--- src/rtl/uart_tx.sv ---
// 8N1 serial transmitter fed by the MMIO byte register; a toggle on bit 8 marks each write.
// Bytes are buffered in a small circular FIFO and shifted out LSB first on tx.
`timescale 1ns/1ps
module uart_tx #(
    parameter int unsigned CLKS_PER_BIT = 868,
    parameter int unsigned FIFO_DEPTH   = 4
) (
    input  logic       clk,
    input  logic       rst,
    input  logic [8:0] uart_tx_data,
    output logic       uart_tx_sending,
    output logic       uart_tx_full,
    output logic       uart_tx_overflow,
    output logic       tx
);

    localparam int unsigned PTR_W  = (FIFO_DEPTH > 1) ? $clog2(FIFO_DEPTH) : 1;
    localparam int unsigned CNT_W  = PTR_W + 1;
    localparam int unsigned BAUD_W = (CLKS_PER_BIT > 1) ? $clog2(CLKS_PER_BIT) : 1;

    localparam logic [BAUD_W-1:0] BAUD_LAST = BAUD_W'(CLKS_PER_BIT - 1);
    localparam logic [CNT_W-1:0]  DEPTH     = CNT_W'(FIFO_DEPTH);

    typedef enum logic [1:0] {
        IDLE,
        START,
        DATA,
        STOP
    } state_t;

    logic [7:0]        mem [FIFO_DEPTH];
    logic [PTR_W-1:0]  rd_ptr;
    logic [PTR_W-1:0]  wr_ptr;
    logic [CNT_W-1:0]  count;
    logic              prev_toggle;
    logic              overflow;

    state_t            state;
    logic [BAUD_W-1:0] baud_cnt;
    logic [2:0]        bit_idx;
    logic [7:0]        shift;

    logic              baud_done;
    logic              new_byte;
    logic              pop;
    logic              push;
    logic              drop;

    // A pop frees a slot in the same cycle, so a write arriving at full is still taken then.
    always_comb begin
        baud_done = (baud_cnt == BAUD_LAST);
        new_byte  = (uart_tx_data[8] != prev_toggle);
        pop       = (count != '0) && ((state == IDLE) || ((state == STOP) && baud_done));
        push      = new_byte && ((count != DEPTH) || pop);
        drop      = new_byte && !push;
    end

    always_ff @(posedge clk) begin
        if (push) begin
            mem[wr_ptr] <= uart_tx_data[7:0];
        end
    end

    always_ff @(posedge clk) begin
        if (rst) begin
            prev_toggle <= uart_tx_data[8];
            rd_ptr      <= '0;
            wr_ptr      <= '0;
            count       <= '0;
            overflow    <= 1'b0;
        end else begin
            prev_toggle <= uart_tx_data[8];
            if (push) begin
                wr_ptr <= wr_ptr + PTR_W'(1);
            end
            if (pop) begin
                rd_ptr <= rd_ptr + PTR_W'(1);
            end
            if (push && !pop) begin
                count <= count + CNT_W'(1);
            end else if (pop && !push) begin
                count <= count - CNT_W'(1);
            end
            if (drop) begin
                overflow <= 1'b1;
            end
        end
    end

    // tx is registered from the current state, so the line follows the FSM by one cycle.
    always_ff @(posedge clk) begin
        if (rst) begin
            state    <= IDLE;
            baud_cnt <= '0;
            bit_idx  <= '0;
            shift    <= '0;
            tx       <= 1'b1;
        end else begin
            case (state)
                START:   tx <= 1'b0;
                DATA:    tx <= shift[0];
                default: tx <= 1'b1;
            endcase

            case (state)
                IDLE: begin
                    baud_cnt <= '0;
                    if (pop) begin
                        shift <= mem[rd_ptr];
                        state <= START;
                    end
                end
                START: begin
                    if (baud_done) begin
                        baud_cnt <= '0;
                        bit_idx  <= '0;
                        state    <= DATA;
                    end else begin
                        baud_cnt <= baud_cnt + BAUD_W'(1);
                    end
                end
                DATA: begin
                    if (baud_done) begin
                        baud_cnt <= '0;
                        shift    <= {1'b0, shift[7:1]};
                        bit_idx  <= bit_idx + 3'd1;
                        if (bit_idx == 3'd7) begin
                            state <= STOP;
                        end
                    end else begin
                        baud_cnt <= baud_cnt + BAUD_W'(1);
                    end
                end
                STOP: begin
                    if (baud_done) begin
                        baud_cnt <= '0;
                        if (pop) begin
                            shift <= mem[rd_ptr];
                            state <= START;
                        end else begin
                            state <= IDLE;
                        end
                    end else begin
                        baud_cnt <= baud_cnt + BAUD_W'(1);
                    end
                end
                default: state <= IDLE;
            endcase
        end
    end

    assign uart_tx_full     = (count == DEPTH);
    assign uart_tx_sending  = (count != '0) || (state != IDLE);
    assign uart_tx_overflow = overflow;

endmodule

--- config.mk ---
export PLATFORM = asap7
export DESIGN_NAME = uart_tx
export DESIGN_NICKNAME = d
export VERILOG_FILES = /design/src/rtl/uart_tx.sv
export SDC_FILE = /design/constraint.sdc
export NUM_CORES = 1
export LEC_CHECK = 0
export BUFFER_PORTS_ARGS = -buffer_cell BUFx4_ASAP7_75t_R
export CAP_MARGIN = 10
export CORE_MARGIN = 0.5
export CORE_UTILIZATION = 29
export CORNER = TC
export DETAILED_ROUTE_END_ITERATION = 12
export HOLD_SLACK_MARGIN = 15.0
export PLACE_DENSITY_LB_ADDON = 0.1
export SYNTH_ARGS = -nofsm -noshare
export SYNTH_HDL_FRONTEND = slang
export SYNTH_SLANG_ARGS = --single-unit
--- constraint.sdc ---
# times in ps, capacitances in fF
create_clock -name clk -period 600 [get_ports clk]
set_input_delay 150 -clock clk [delete_from_list [all_inputs] [get_ports clk]]
set_output_delay 150 -clock clk [all_outputs]
set_load 2 [all_outputs]
==> run_results.csv, run 1 <==
group,metric,value,unit
clock_tree,path_clk_slew,23,ps
synthesis,ys_top_cells_by_area,"DFFHQNx1 41%, NAND2x1 12%, OA21x2 9.2%",
global_routing,grt_max_degree,33,
synthesis,async_reset_ff_share,0,%
route,drt-m2-wl,401,µm
timing,finClkSkew,4.25,ps
route,num_vias,2903,
clock_tree,clock_path_buffers,2,
route,post_drt_wl_per_cell,1.72,µm
timing,setup_tns,0,ps
timing,hold_viol_final,0,
synthesis,syn_inst,363,
synthesis,yosysMostFrequentCell,"DFFHQNx1",
route,drtIter0Drc,103,
status,status,"finished clean",
synthesis,synth_cell_types,28,
synthesis,yosys.area.top_type,"DFFHQNx1",
route,wl_m3,352,µm
critical_path,ff2ff_setup_slack,228,ps
clock_tree,cts_tree,"built",
flow_run,cap_violations,0,
pwr,intPower,388,µW
pwr,irDropWorstVdd,1840,µV
critical_path,reg2reg_from,"baud_cnt[0]",
placed_design,hpwl,533,µm
global_routing,track_usage,5.49,%
worst_hold_path,hold_class,"reg -> reg",
pwr,seq_power_share,43.7,%
route,via_per_inst,6.22,
timing,post-route-period-util,66.0,%
placed_design,place.gp.congestion,0.502,
global_routing,grt_pass1_vias,2655,
clock_tree,cts_buffers,9,
timing,worst_slew_pin_slew,168,ps
critical_path,timing.rr.end,"mem[3][5]",
route,drc_errors,0,
pwr,p_switching,179,µW
cells_and_area,area_growth,7.13,%
clock_tree,ctsHoldBuffers,0,
timing,min_period,396,ps
critical_path,cp_max_fo,7,
timing,fmax,2530,MHz
route,firstDrtPassIters,2,
synthesis,synth_common_cells,"67 x DFFHQNx1, 63 x NAND2x1, 43 x OA21x2, 39 x INVx1, 25 x OA211x2",
route,wirelength,805,µm
synthesis,syn_avg_cell_area,0.131,µm²
route,ant_nets,0,
timing,relSlewSlack,47.4,%
die,die-area,191,µm²
critical_path,critical_path_required,450,ps
die,core-area,162,µm²
critical_path,startpoint,"state[1]",
pwr,swShare,31.6,%
pwr,clockPowerShare,17.7,%
critical_path,worstSetupPathType,"reg -> out",
cells_and_area,fin_util,31.5,%
die,row_count,47,
die,num_io_pins,15,
die,start_util,29.4,%
critical_path,endpoint,"uart_tx_sending",
synthesis,netlist_area,47.6,µm²
clock_tree,cts.sinks,67,
cells_and_area,drive_above_1_share,34.0,%
synthesis,ys_seq_area_share,41.0,%
clock_tree,cts_setup_buffers,0,
route,wl_m4,30,µm
pwr,p_total,567,µW
synthesis,ys.flop_type,"DFFHQNx1",
synthesis,ys_seq_elements,67,
die,die_h,13.8,µm
critical_path,critical_path.endpoint_type,"output port",
global_routing,grt_pass1_wl,1300,µm
synthesis,synth_top_area_share,41.0,%
timing,setup_violations,0,
clock_tree,clock_latency,63,ps
cells_and_area,final_net_count,379,
critical_path,r2r_cells,6,
die,dieWidth,13.8,µm
clock_tree,cts-root-buf,"BUFx4",
synthesis,syn-num-nets,374,
timing,drv_slew,0,
cells_and_area,stdcell_count,467,
pwr,combPwrFrac,38.6,%
clock_tree,cts_resized,0,
global_routing,grt_remaining_overflow,0,
synthesis,ys_warn_count,1,
pwr,cellPowerDensity,11100,nW/µm²
clock_tree,htreeDepth,3,
critical_path,setup.worst_path.start_class,"flip-flop",
pwr,p_leak,42.1,nW
placed_design,numPortBuffers,14,
critical_path,arrival,246,ps
placed_design,place_inst,451,
timing,rsz0062_at_grt,"no",
cells_and_area,diodes,0,
[power groups by stage]
| stage | Clock [mW] | Sequential, mW | Combinational [mW] |
|---|---|---|---|
| after floorplan | 0 | 0.250 | 0.208 |
| after global placement | 0 | 0.255 | 0.219 |
| after detailed placement | 0 | 0.254 | 0.220 |
| after CTS | 0.102 | 0.248 | 0.221 |
| after global routing | 0.107 | 0.251 | 0.232 |
| final | 0.100 | 0.248 | 0.219 |
[worst min-delay path by stage]
stage | endpoint | slack [ps] | cells after the start | startpoint
after floorplan | uart_tx_overflow | 52 | 1 | uart_tx_overflow
after global placement | uart_tx_overflow | 53 | 1 | uart_tx_overflow
after detailed placement | uart_tx_overflow | 54 | 1 | uart_tx_overflow
after CTS | uart_tx_overflow | 54 | 1 | uart_tx_overflow
after global routing | uart_tx_overflow | 56 | 1 | uart_tx_overflow
final | uart_tx_overflow | 54 | 1 | uart_tx_overflow
[layout make-up]
type                            count  area, µm²
Fill cell                         746        111
Multi-Input combinational cell    236       23.7
Sequential cell                    67       19.5
Tap cell                           94       2.74
Inverter                           39       1.71
Clock buffer                       14       1.63
Timing Repair Buffer               15       1.52
Clock inverter                      2      0.175
[worst max-delay path: stages (launching register included)]
cell	delay (ps)
DFFHQNx1	81
NAND2x1	38
OR3x1	36
BUFx4	28
[per-layer routing]
layer / global-route usage [%] / up-vias / part of all wire, %
M7: 0 / - / 0
M6: 0 / 0 / 0
M5: 2.00 / 0 / 2.5
M4: 1.88 / 23 / 3.7
M3: 9.53 / 70 / 44
M2: 13.6 / 1590 / 50
M1: - / 1220 / -
[cell usage in the layout (no fill, tap or decap)]
cell type / count
DFFHQNx1: 67
NAND2x1: 63
OA21x2: 43
INVx1: 39
OA211x2: 25
OR3x1: 23
BUFx4: 23
AND3x1: 14
NOR2x1: 13
AO21x1: 9
AND2x2: 8
OR2x2: 7
OR4x1: 4
XOR2x2: 4
AOI211x1: 4
XNOR2x2: 3
AOI21x1: 3
OAI21x1: 3
AND4x1: 3
AO211x2: 2
BUFx10: 2
BUFx4f: 2
OR5x1: 1
OR2x4: 1
OA31x2: 1
NAND2x2: 1
OR4x2: 1
BUFx2: 1
INVx3: 1
INVx5: 1
BUFx3: 1
[cells by family (layout without fill, tap and decap cells)]
kind of cell | count (synthesis) | count (layout) | synth area share, %
simple gates | 139 | 139 | 26.1
compound gates | 90 | 90 | 21.4
flops | 67 | 67 | 41.0
buf+inv | 60 | 70 | 9.19
xor+xnor | 7 | 7 | 2.36
[registers in the layout, indices dropped and copies added (netlist names), 2 cells and up, named ones only]
name and flops:
state 2, rd_ptr 2, bit_idx 3, baud_cnt 10, mem 32, count 3, shift 8, wr_ptr 2
[per-stage QoR]
| step | hold slack (ps) | cell area [µm²] | worst slack, ps |
|---|---|---|---|
| 6_report | 54.0 | 51.0 | 204 |
| 3_3_place_gp | 53.5 | 49.2 | 195 |
| 4_1_cts | 54.0 | 51.0 | 202 |
| 3_5_place_dp | 53.9 | 49.2 | 196 |
| 5_1_grt | 56.1 | 51.0 | 194 |
| 2_1_floorplan | 51.9 | 47.6 | 268 |
(Power assumes the default switching activity.)
==> run 2: changes to the inputs <==
Clock period 600 ps to 340 ps, I/O delays scaled along.
==> run 2 against run 1 <==
Sequential share of layout area shrank 1.2 points. Register-to-register slack got worse by 200 ps. Non-clock buffer count rose by 13. Hold slack worse by 22 ps. Via count up 0.72%. Die area did not move. Final cell count rose by 2.8%. Global-route usage up 0.059 points. Flip-flop and latch count unchanged. Cell area is 3.2% higher. First-iteration DRC count shrank 70%.
==> run_results.csv, run 2 (synthesis results as in run 1) <==
group,metric,value,unit
status,status,"finished clean",
die,start_util,29.4,%
clock_tree,clock_latency,63,ps
placed_design,hpwl,564,µm
critical_path,r2r_cells,7,
cells_and_area,final_common_cell,"DFFHQNx1",
worst_hold_path,hold-path-cell-count,1,
route,via_per_inst,6.09,
pwr,p_switching,315,µW
clock_tree,cts.sinks,67,
critical_path,worstSetupPathType,"reg -> out",
timing,setup_violations,0,
clock_tree,clock_path_buffers,2,
global_routing,grt_pass1_wl,1320,µm
cells_and_area,area_growth,10.6,%
timing,hold_viol_final,0,
pwr,combPwrFrac,38.4,%
cells_and_area,mostFrequentLayoutCells,"66 x DFFHQNx1, 63 x NAND2x1, 43 x OA21x2",
route,post_drt_wl_per_cell,1.70,µm
route,num_vias,2924,
timing,relSlewSlack,60.4,%
pwr,clockPowerShare,20.1,%
die,row_count,47,
critical_path,cp_max_fo,6,
global_routing,track_usage,5.55,%
global_routing,grt_pass1_vias,2752,
timing,finClkSkew,3.66,ps
timing,rsz0062_at_grt,"no",
die,dieWidth,13.8,µm
cells_and_area,final_net_count,392,
critical_path,setup.worst_path.start_class,"flip-flop",
critical_path,critical_path.endpoint_type,"output port",
pwr,p_leak,45.2,nW
route,drc_errors,0,
placed_design,place.gp.congestion,0.506,
pwr,cellPowerDensity,19800,nW/µm²
worst_hold_path,hold_class,"in -> reg",
clock_tree,htreeDepth,3,
route,wirelength,818,µm
route,ant_nets,0,
route,drtIter0Drc,31,
timing,post-route-period-util,96.1,%
clock_tree,cts_buffers,9,
global_routing,grt_remaining_overflow,0,
die,core-area,162,µm²
timing,setup_tns,0,ps
cells_and_area,stdcell_count,480,
die,die_h,13.8,µm
pwr,seq_power_share,41.6,%
cells_and_area,largest-register,"mem",
cells_and_area,fillers,761,
cells_and_area,drive_above_1_share,36.5,%
timing,drv_slew,0,
timing,min_period,327,ps
critical_path,arrival,242,ps
timing,worst_slew_pin_slew,127,ps
clock_tree,cts_setup_buffers,0,
placed_design,numPortBuffers,14,
global_routing,grt_max_degree,33,
clock_tree,cts_tree,"built",
clock_tree,cts-root-buf,"BUFx4",
pwr,intPower,727,µW
cells_and_area,reg_top3,"mem: 32 flops, baud_cnt: 10 flops, shift: 8 flops",
placed_design,place_inst,464,
critical_path,critical_path_required,255,ps
flow_run,cap_violations,0,
die,die-area,191,µm²
route,firstDrtPassIters,4,
pwr,irDropWorstVdd,3240,µV
cells_and_area,largest_register_ffs,32,
clock_tree,path_clk_slew,22,ps
cells_and_area,diodes,0,
pwr,swShare,30.2,%
timing,fmax,3060,MHz
die,num_io_pins,15,
## run 2: changes by cell type in the layout (fill, tap and decap cells not counted)
cell | before | now
BUFx3 | 1 | 13
BUFx10 | 2 | 3
BUFx24 | 0 | 1
BUFx4f | 2 | 1
BUFx6f | 0 | 1
DFFHQNx1 | 67 | 66
DFFHQNx2 | 0 | 1
INVx5 | 1 | 0
## run 2: path summary, 6_finish.rpt
path                            slack (ps)             start          endpoint
worst max register to register          31       baud_cnt[1]          shift[6]
worst min register to register          55  uart_tx_overflow  uart_tx_overflow
worst max-delay path                    13          state[0]   uart_tx_sending
worst min-delay path                    32   uart_tx_data[8]       prev_toggle
## run 2: power by group through the flow
| stage | registers, mW | clock network [mW] | logic (mW) |
|---|---|---|---|
| global route | 0.439 | 0.220 | 0.423 |
| detailed placement | 0.444 | 0 | 0.403 |
| finish | 0.433 | 0.209 | 0.400 |
| global placement | 0.445 | 0 | 0.401 |
| CTS | 0.434 | 0.214 | 0.404 |
| floorplan | 0.442 | 0 | 0.367 |
## run 2: final cells by class
type                            count  area (µm²)  share of cell area, %
Clock buffer                       15        2.16                   4.10
Clock inverter                      1      0.0729                  0.138
Inverter                           39        1.71                   3.24
Multi-Input combinational cell    236        23.7                   45.0
Sequential cell                    67        19.6                   37.1
Tap cell                           94        2.74                   5.21
Timing Repair Buffer               28        2.71                   5.15
## run 2: through the flow
stage	util (%)	setup WS [ps]	hold WS, ps	instance area, µm²	power, mW
5_1_grt	32.6	1.33	27.0	52.6	1.08
3_5_place_dp	31.2	29.9	54.6	50.4	0.847
6_report	32.6	13.2	32.2	52.6	1.04
4_1_cts	32.5	4.66	29.4	52.6	1.05
3_3_place_gp	31.2	31.6	53.2	50.4	0.846
2_1_floorplan	-	25.5	51.9	47.6	0.809
## run 2: critical path, cell delays in order (launching register included)
cell      delay, ps
DFFHQNx1         77
NAND2x1          18
BUFx3            26
OR3x1            30
BUFx4            27
## run 2: routing by layer
metal / vias up / routed length, µm / track usage (%)
M1: 1246 / - / -
M2: 1582 / 401 / 13.9
M7: - / 0 / 0
M3: 71 / 358 / 9.59
M4: 25 / 34 / 1.36
M6: 0 / 0 / 0
M5: 0 / 23 / 2.47
## run 2: timing repair
item / 4_1_cts / 5_1_grt
hold buffers: 0 / 0
endpoints found under the setup margin: 0 / 1
gates resized for setup: 0 / 1
